[src/rtl/dip_scanner.sv]
// Periodic serial reader for the DIP-switch shift register; presents the switch word in parallel.
// Optional macro DIP_SCANNER_DEBOUNCE_EN: only write a word that matches the previous raw scan.
module dip_scanner #(
    parameter int WIDTH    = 16,
    parameter int SCAN_GAP = 4
) (
    input  logic             i_CLK,
    input  logic             i_RESET,
    input  logic             i_Enable,
    input  logic             i_DIPData,
    output logic             o_DIPLatch,
    output logic [WIDTH-1:0] o_Data16,
    output logic             o_Valid,
    output logic             o_Changed,
    output logic             o_Busy
);

    localparam int BW = $clog2(WIDTH + 1);
    localparam int GW = (SCAN_GAP > 0) ? $clog2(SCAN_GAP + 1) : 1;
    localparam logic [BW-1:0] LAST_BIT = BW'(WIDTH - 1);
    localparam logic [GW-1:0] GAP_LOAD = GW'(SCAN_GAP);

    typedef enum logic [1:0] {IDLE, LOAD, SHIFT, UPDATE} state_t;

    state_t           state;
    logic [BW-1:0]    bit_cnt;
    logic [GW-1:0]    gap_cnt;
    // Only WIDTH-1 bits are stored: the final sample goes straight into the assembled word.
    logic [WIDTH-2:0] shreg;
    logic [WIDTH-1:0] word;

`ifdef DIP_SCANNER_DEBOUNCE_EN
    logic [WIDTH-1:0] raw;
    logic             raw_vld;
`endif

    assign word = {shreg, i_DIPData};

    always_ff @(posedge i_CLK or negedge i_RESET) begin
        if (!i_RESET) begin
            state      <= IDLE;
            bit_cnt    <= '0;
            gap_cnt    <= '0;
            shreg      <= '0;
            o_DIPLatch <= 1'b0;
            o_Data16   <= '0;
            o_Valid    <= 1'b0;
            o_Changed  <= 1'b0;
            o_Busy     <= 1'b0;
`ifdef DIP_SCANNER_DEBOUNCE_EN
            raw        <= '0;
            raw_vld    <= 1'b0;
`endif
        end else begin
            o_DIPLatch <= 1'b0;
            o_Valid    <= 1'b0;
            o_Changed  <= 1'b0;
            case (state)
                IDLE: begin
                    // Leaving on count 1 makes IDLE last exactly SCAN_GAP cycles after a scan.
                    if (gap_cnt <= GW'(1) && i_Enable) begin
                        state      <= LOAD;
                        gap_cnt    <= '0;
                        o_DIPLatch <= 1'b1;
                        o_Busy     <= 1'b1;
                    end else if (gap_cnt != '0) begin
                        gap_cnt <= gap_cnt - 1'b1;
                    end
                end
                LOAD: begin
                    bit_cnt <= '0;
                    state   <= SHIFT;
                end
                SHIFT: begin
                    shreg   <= word[WIDTH-2:0];
                    bit_cnt <= bit_cnt + 1'b1;
                    if (bit_cnt == LAST_BIT) begin
                        // The write is registered on the last sample so o_Valid is high during UPDATE.
                        state <= UPDATE;
`ifdef DIP_SCANNER_DEBOUNCE_EN
                        if (raw_vld && word == raw) begin
                            o_Data16  <= word;
                            o_Valid   <= 1'b1;
                            o_Changed <= (word != o_Data16);
                        end
                        raw     <= word;
                        raw_vld <= 1'b1;
`else
                        o_Data16  <= word;
                        o_Valid   <= 1'b1;
                        o_Changed <= (word != o_Data16);
`endif
                    end
                end
                UPDATE: begin
                    gap_cnt <= GAP_LOAD;
                    if (SCAN_GAP == 0 && i_Enable) begin
                        state      <= LOAD;
                        o_DIPLatch <= 1'b1;
                    end else begin
                        state  <= IDLE;
                        o_Busy <= 1'b0;
                    end
                end
                default: state <= IDLE;
            endcase
        end
    end

endmodule

[config.mk]
export PLATFORM = asap7
export DESIGN_NAME = dip_scanner
export DESIGN_NICKNAME = d
export VERILOG_FILES = /design/src/rtl/dip_scanner.sv
export SDC_FILE = /design/constraint.sdc
export NUM_CORES = 1
export LEC_CHECK = 0
export BUFFER_PORTS_ARGS = -buffer_cell BUFx2_ASAP7_75t_R
export CORE_MARGIN = 1
export CORE_UTILIZATION = 30
export CORNER = BC
export CTS_BUF_LIST = BUFx16f_ASAP7_75t_R
export DETAILED_ROUTE_END_ITERATION = 16
export GPL_TIMING_DRIVEN = 0
export PLACE_DENSITY = 0.55
export RECOVER_POWER = 100
export SLEW_MARGIN = 25
export SYNTH_ARGS = -nofsm -noshare
export SYNTH_HDL_FRONTEND = slang
export SYNTH_SLANG_ARGS = --single-unit
[constraint.sdc]
# times in ps, capacitances in fF
create_clock -name i_CLK -period 470 [get_ports i_CLK]
set_input_delay 47 -clock i_CLK [delete_from_list [all_inputs] [get_ports i_CLK]]
set_output_delay 47 -clock i_CLK [all_outputs]
set_load 0.5 [all_outputs]
# Yosys cells after proc, flatten, opt, wreduce, memory -nomap -nowiden
# Cells that the tools add are included.
totals:
  mem_bits_rw: 0
  register_bits: 45
  memories: 0
  latch_bits: 0
  out_inout_bits: 20
  input_bits: 4
  romBits: 0
classes:
  n_mul: 0
  order_cmp: 1
  n_shift: 0
  mux: 15
  n_reduce_logical: 9
  n_eq_ne: 8
  bitwise_logic: 0
  addsub: 2
  div: 0
ops:
  columns: ["cell", "count"]
  rows:
  - ["16-bit inequality test", 1]
  - ["5-bit case mux with 2 select lines", 1]
  - ["2-bit case mux with 4 select lines", 1]
  - ["2-bit AND reduction", 4]
  - ["1-bit 2-to-1 mux", 7]
  - ["3-bit 2-to-1 mux", 2]
  - ["3-bit case mux with 2 select lines", 1]
  - ["5-bit by 1-bit adder with 5-bit output (second input constant)", 1]
  - ["5-bit by 4-bit == test with 1-bit output (second input constant)", 1]
  - ["2-bit == test (second input constant)", 2]
  - ["2-bit 2-to-1 mux", 2]
  - ["2-bit inequality test (second input constant)", 2]
  - ["2-bit nonzero test", 2]
  - ["3-bit by 1-bit less-or-equal comparator with 1-bit output (second input constant)", 1]
  - ["3-bit inequality test (second input constant)", 1]
  - ["3-bit nonzero test", 1]
  - ["3-bit by 1-bit subtractor with 3-bit output (second input constant)", 1]
  - ["2-bit by 1-bit == test with 1-bit output (second input constant)", 1]
  - ["2-bit zero test", 1]
  - ["1-bit case mux with 2 select lines", 1]
  - ["1-bit logical AND", 1]

# Depth between registers and ports, before layout
# Gate-level depths: netlist (run 1).
logic_depth:
  ltp_word: 4
  ltp_mapped: 6
  mapped_depth_nobuf: 4

# Least setup slack after synthesis (run 1)
# No wires, ideal clock.
synth_timing:
  path_kind: "reg2reg"
  startpoint: "reg bit_cnt[1]"
  endpoint: "reg o_Changed"
  arrival_ps: 169.7
  period_less_slack_ps: 184.3
  setup_ps: 14.6
  path_stages_with_launch: 6
  t_required_ps: 455.4
  setup_slack_ps: 285.7
  cell_sequence: "DFFASRHQNx1 -> OR4x1 -> OR4x2 -> INVx2 -> BUFx6f -> OA21x2"
synth_via:
  elab_chain_cells: 3
synth_rtl:
  columns: ["element", "line_no", "rtl"]
  rows:
  - ["from (decl)", "26", "logic [BW-1:0] bit_cnt;"]
  - ["from (signal assigned)", "76", "bit_cnt <= bit_cnt + 1'b1;"]
  - ["5-bit by 4-bit == test with 1-bit output", "77", "if (bit_cnt == LAST_BIT) begin"]
  - ["1-bit 2-to-1 mux", "77", null]
  - ["1-bit 2-to-1 mux", "58", "case (state)"]
  - ["to (signal assigned)", "91", "o_Changed <= (word != o_Data16);"]
  - ["to (decl)", "14", "output logic o_Changed,"]
# Every way passes these cells.
# A chain may end at the register's enable or synchronous reset.

# Worst setup path in the final report (run 1)
layout_timing:
  startpoint: "reg bit_cnt[1]"
  endpoint: "reg state[0]"
layout_via:
  elab_chain_cells: 3
layout_rtl:
  columns: ["element", "line_no", "rtl"]
  rows:
  - ["5-bit by 4-bit == test with 1-bit output", "77", null]
  - ["2-bit inequality test (no source line)", null, null]
  - ["2-bit AND reduction (no source line)", null, null]
  - ["to (signal assigned)", "72", "state <= SHIFT;"]
  - ["to (signal assigned)", "79", "state <= UPDATE;"]
  - ["to (signal assigned)", "98", "state <= LOAD;"]
  - ["to (decl)", "25", "state_t state;"]
# Every way passes these cells.

==> results of run 1 <==
layer usage:
layer | wire length (um) | up-vias | GRT usage [%]
M1 | - | 796 | -
M2 | 263 | 1198 | 12.0
M3 | 286 | 59 | 9.55
M4 | 29 | 18 | 1.54
M5 | 12 | 0 | 1.22
M6 | 0 | 0 | 0
M7 | 0 | - | 0
final timing paths:
path / start / endpoint / slack, ps
max: bit_cnt[1] / state[0] / 249
min: i_DIPData / o_Data16[0] / 33
max reg2reg: bit_cnt[1] / state[0] / 249
min reg2reg: shreg[14] / o_Data16[15] / 45
max in group asynchronous: i_RESET / bit_cnt[4] / 395
min in group asynchronous: i_RESET / o_Valid / 42
placed cells by master, fill, tap and decap left out, drive strengths merged:
cell type  instances
OR2                2
XNOR2              1
NOR2               1
BUF               39
OAI21              4
TIEHI             45
AND4               2
AOI21             30
AND3              18
DFFASRHQN         45
INV               34
AND2              18
OR5                3
OR4                7
NAND2              3
OR3                3
XOR2              17
AO21               6
AO32               4
OA21               4
registers in the layout, indices dropped and copies added, names as in the netlist:
signal      count
gap_cnt         3
o_Data16       16
shreg          15
o_Busy          1
o_DIPLatch      1
o_Valid         1
bit_cnt         5
state           2
o_Changed       1
cells by family (layout without fill, tap and decap cells):
logic type,Yosys count,count (layout),synth area share [%]
AND/OR/NAND/NOR,57,57,15.8
XOR/XNOR,18,18,8.75
flip-flops,45,45,51.7
buffers and inverters,42,73,7.38
other,1,45,0.133
AO/OA/AOI/OAI,48,48,16.3
cell type report:
cell class	count	area share (%)
Buffer	11	2.34
Clock buffer	5	3.96
Clock inverter	3	0.540
Inverter	31	3.35
Multi-Input combinational cell	123	33.2
Sequential cell	45	42.1
Tap cell	76	5.47
Tie cell	45	4.86
Timing Repair Buffer	23	4.14
power by group:
group | total [mW] | internal (mW) | switching [mW]
clock | 0.160 | 0.0999 | 0.0602
combinational | 0.259 | 0.136 | 0.122
sequential | 0.240 | 0.185 | 0.0552
total | 0.659 | 0.421 | 0.238
stage by stage:
step / hold slack, ps / std cells / total power [mW] / util [%]
3_3_place_gp: 45.2 / 354 / 0.500 / 36.3
3_5_place_dp: 45.7 / 354 / 0.503 / 36.3
4_1_cts: 32.5 / 362 / 0.664 / 38.0
5_1_grt: 32.8 / 362 / 0.684 / 37.9
6_report: 32.7 / 362 / 0.659 / 37.9
2_1_floorplan: 30.1 / 255 / 0.460 / -
==> results.json, run 1 <==
{
  "status": "complete, no violations",
  "hold_violations": 0,
  "hold_buffers": 0,
  "finalSetupViolCount": 0,
  "vias": 2071,
  "first_pass_iters": 3,
  "worstHoldPathCells": 2,
  "end_kind": "register",
  "synth_ff_type": "DFFASRHQNx1",
  "hold_path_class": "in -> reg",
  "core-area_um2": 107,
  "crit_path_max_incr_delay_ps": 56,
  "cpMostUsedCell": "OR4x1",
  "initialDrtViolationCount": 17,
  "cp.depth": 5,
  "cp-start-kind": "register",
  "synthCells": 211,
  "crit_path_max_fanout": 10,
  "antennaDiodeCount": 0,
  "p_per_area_nw_per_um2": 16300,
  "postCtsSetupRepairBufs": 0,
  "synth.top_cells.by_count": "DFFASRHQNx1, AOI21x1, INVx1",
  "num-fill-cells": 558,
  "fmax_mhz": 4530,
  "postSynth.asyncResetShare_pct": 100,
  "drv_slew": 0,
  "netlist_area_um2": 33.0,
  "clock_sinks": 45,
  "synth.area.top_cells": "DFFASRHQNx1, AOI21x1, XOR2x2, AND2x2, AND3x1",
  "dp_worst_setup_slack_ps": 273,
  "critPathBufInv": 2,
  "gp_congestion": 0.518,
  "crit_type": "reg -> reg",
  "yosysSeqAreaShare_pct": 51.7,
  "dieWidth_um": 12.5,
  "detail_route.wl_per_cell_um": 1.63,
  "grt_max_degree": 46,
  "tns_ps": 0,
  "nets": 289,
  "vias_per_cell": 5.72,
  "final_cell_area_um2": 40.5,
  "cts.clk_slew.worst_paths_ps": 9,
  "grt_pass1_wl_um": 969,
  "synthMostInstantiatedCell": "DFFASRHQNx1",
  "synth_area_per_cell_um2": 0.156,
  "reg2reg_depth": 5,
  "die_area_um2": 156,
  "fin_crit_sh_pct": 47.0,
  "dieHeight_um": 12.5,
  "maxCapViolCount": 0,
  "clock_path_buffers": 2,
  "drc_errors": 0,
  "worst_pin_slew_ps": 152,
  "portBuffers": 23,
  "yosysUniqueCellTypes": 24,
  "cts_buffers": 5,
  "required_ps": 488,
  "wirelength_um": 591,
  "overflow": 0,
  "synth_top_area_cell": "DFFASRHQNx1",
  "synth_top_area_share_pct": 51.7,
  "synthToLayoutAreaGrowth_pct": 22.7,
  "start_util_pct": 30.9,
  "cp_top_family": "simple AND/OR/NAND/NOR gates",
  "skew_ps": 2.22,
  "seq_area_um2": 17.1,
  "grt_pass1_vias": 1944,
  "clk_latency_ps": 32,
  "leakage_nw": 20.5,
  "critical_path.slowest_cell": "DFFASRHQNx1",
  "timing.final.ws_setup_ps": 249,
  "cts_tree": "done",
  "dp_hpwl_um": 418,
  "maxSlewHeadroom_pct": 52.4,
  "drtAntennaViolNets": 0,
  "multi_input_area_um2": 13.5,
  "core.rowCount": 38,
  "ys_warn_count": 1,
  "fin_crit_ps": 221,
  "rsz0062_at_grt": "false",
  "root_buffer": "BUFx16f",
  "ys_seq_elements": 45,
  "ios": 24,
  "cts_resized": 0,
  "arrival_ps": 238,
  "place_area_um2": 38.8,
  "drive_gt1_share_pct": 29.4,
  "cts_max_level": 2,
  "vdd_drop_max_v": 0.00378,
  "grt_usage_pct": 4.96,
  "crit_path_cell_trace": "OR4x1 -> OR4x1 -> INVx1 -> BUFx2 -> OR2x2"
}
(Power assumes the default switching activity.)
==> run 2, diff against run 1 <==
Settings changed: ABC_AREA from default to 1, PLACE_DENSITY 0.55 to 0.56.
Clock period 470 ps to 190 ps, I/O delays scaled along.
==> run 2 against run 1 <==
  * Cell count is 11% higher
  * Synthesized cell count grew 17%
  * Clock power up 140%
  * Critical path type unchanged
  * Largest cell class unchanged
==> results.json, run 2 <==
{
  "largest_reg_flops": 16,
  "portBuffers": 23,
  "arrival_ps": 195,
  "seq_area_um2": 17.1,
  "fin_crit_ps": 177,
  "leakage_nw": 22.3,
  "drv_slew": 0,
  "num-fill-cells": 570,
  "worst_pin_slew_ps": 155,
  "clock_sinks": 45,
  "dieHeight_um": 13.1,
  "synth_top_area_cell": "DFFASRHQNx1",
  "drc_errors": 0,
  "cts_max_level": 2,
  "largest_register": "o_Data16",
  "root_buffer": "BUFx16f",
  "synthToLayoutAreaGrowth_pct": 21.0,
  "nets": 326,
  "required_ps": 208,
  "clk_latency_ps": 33,
  "ys_seq_elements": 45,
  "finalPower_mw": 1.91,
  "fin_crit_sh_pct": 93.3,
  "cp-start-kind": "register",
  "ios": 24,
  "dp_worst_setup_slack_ps": 8.89,
  "status": "complete, no violations",
  "initialDrtViolationCount": 79,
  "drive_gt1_share_pct": 25.4,
  "maxSlewHeadroom_pct": 51.5,
  "cpMostUsedCell": "NAND2x2",
  "tns_ps": 0,
  "gp_congestion": 0.499,
  "antennaDiodeCount": 0,
  "hold_path_class": "in -> reg",
  "end_kind": "register",
  "crit_type": "reg -> reg",
  "final_cell_mix": "DFFASRHQNx1, TIEHIx1, INVx1",
  "clock_path_buffers": 2,
  "synth.area.top_cells": "DFFASRHQNx1, NOR2x1, NAND3x1, XOR2x2, OAI21x1",
  "dieWidth_um": 13.1,
  "start_util_pct": 31.1,
  "grt_pass1_wl_mm": 1.02,
  "holdWs_ps": 4.60,
  "p_per_area_nw_per_um2": 42400,
  "cts_tree": "done",
  "overflow": 0,
  "multi_input_area_um2": 16.9,
  "vias_per_cell": 5.40,
  "fmax_mhz": 5640,
  "crit_path_max_fanout": 10,
  "critical_path.slowest_cell": "DFFASRHQNx1",
  "crit_path_cell_trace": "NOR2x2 -> NAND2x2 -> NOR2x2 -> NAND2x2 -> BUFx12f -> OAI21x1 -> NAND2x2",
  "grt_pass1_vias": 2112,
  "skew_ps": 2.77,
  "finalSetupViolCount": 0,
  "yosysUniqueCellTypes": 25,
  "synthCells": 247,
  "wirelength_um": 602,
  "grt_usage_pct": 4.52,
  "synthMostInstantiatedCell": "DFFASRHQNx1",
  "cts.clk_slew.worst_paths_ps": 11,
  "timing.final.ws_setup_ps": 12.7,
  "crit_path_max_incr_delay_ps": 52,
  "detail_route.wl_per_cell_um": 1.49,
  "vias": 2175,
  "ys_warn_count": 1,
  "synth.top_cells.by_count": "DFFASRHQNx1, INVx1, NOR2x1",
  "dp_hpwl_um": 436,
  "synth_top_area_share_pct": 45.9,
  "grt_max_degree": 46,
  "die_area_um2": 172,
  "rsz0062_at_grt": "false",
  "yosysSeqAreaShare_pct": 45.9,
  "maxCapViolCount": 0,
  "top_regs": "o_Data16 (16), shreg (15), bit_cnt (5)",
  "cts_buffers": 5,
  "drtAntennaViolNets": 0,
  "netlist_area_um2": 37.2,
  "synth_ff_type": "DFFASRHQNx1",
  "hold_violations": 0,
  "postSynth.asyncResetShare_pct": 100,
  "core.rowCount": 40,
  "synth_area_per_cell_um2": 0.151,
  "core-area_um2": 120,
  "first_pass_iters": 3,
  "vdd_drop_max_v": 0.0128
}
run 2: cell types whose count changed after synthesis, sizes merged, moves of 14 or more:
cell / previous run / this run
NOR2: 1 / 35
AOI21: 30 / 2
NAND2: 3 / 31
AND3: 18 / 1
NAND3: 0 / 16
AND2: 18 / 3
INV: 31 / 45
OAI21: 4 / 18
run 2: path summary, 6_finish.rpt:
kind | depth (start not counted) | slack [ps] | endpoint | start
max | 7 | 13 | o_Data16[6] | bit_cnt[1]
min | 2 | 5 | shreg[0] | i_DIPData
max reg2reg | 7 | 13 | o_Data16[6] | bit_cnt[1]
min reg2reg | 1 | 40 | gap_cnt[2] | gap_cnt[2]
max in group asynchronous | 1 | 144 | gap_cnt[2] | i_RESET
min in group asynchronous | 1 | 15 | o_Data16[5] | i_RESET
run 2: kinds of logic (layout without fill, tap and decap cells):
| kind of cell | Yosys count | count (layout) | synth area share (%) |
|---|---|---|---|
| compound gates | 43 | 43 | 12.1 |
| xor+xnor | 17 | 17 | 7.33 |
| buf+inv | 54 | 86 | 8.51 |
| flops | 45 | 45 | 45.9 |
| other cells | 1 | 45 | 0.118 |
| simple gates | 87 | 87 | 26.0 |
run 2: where the power goes:
| part | total, mW | internal, mW | leakage [nW] | switching (mW) |
|---|---|---|---|---|
| clock network | 0.388 | 0.244 | 1.73 | 0.144 |
| registers | 0.589 | 0.466 | 4.81 | 0.122 |
| logic | 0.931 | 0.410 | 15.7 | 0.521 |
| total | 1.91 | 1.12 | 22.3 | 0.788 |
run 2: repair_timing:
action / 4_1_cts / 5_1_grt
setup endpoints to repair: 0 / 6
setup buffers: 0 / 1
resized for setup: 0 / 0
hold buffers: 0 / 0
run 2: stage by stage:
stage / area (um^2) / instances / utilization [%]
floorplan: 39.1 / 291 / -
global placement: 43.1 / 394 / 36.1
detailed placement: 43.1 / 394 / 36.1
CTS: 44.9 / 402 / 37.5
global route: 45.0 / 403 / 37.6
finish: 45.0 / 403 / 37.6
run 2: per-layer routing:
layer | routed length, um | track usage (%) | vias to the layer above
M6 | 0 | 0 | 0
M1 | - | - | 857
M7 | 0 | 0 | -
M5 | 17 | 1.51 | 0
M2 | 270 | 10.8 | 1215
M3 | 273 | 8.30 | 90
M4 | 40 | 1.58 | 13
run 2: layout make-up:
cell class / count / area share (%)
Tap cell: 80 / 5.19
Multi-Input combinational cell: 147 / 37.6
Clock buffer: 5 / 3.57
Sequential cell: 45 / 37.9
Tie cell: 45 / 4.38
Timing Repair Buffer: 24 / 3.92
Clock inverter: 3 / 0.389
Buffer: 9 / 2.50
Inverter: 45 / 4.54
run 2: critical path, delay by kind of cell (launching register included):
family,cells,cell delay (ps)
and+or+nand+nor,5,72
DFF,1,52
buffers and inverters,1,22
AOI/OAI and AO/OA,1,11
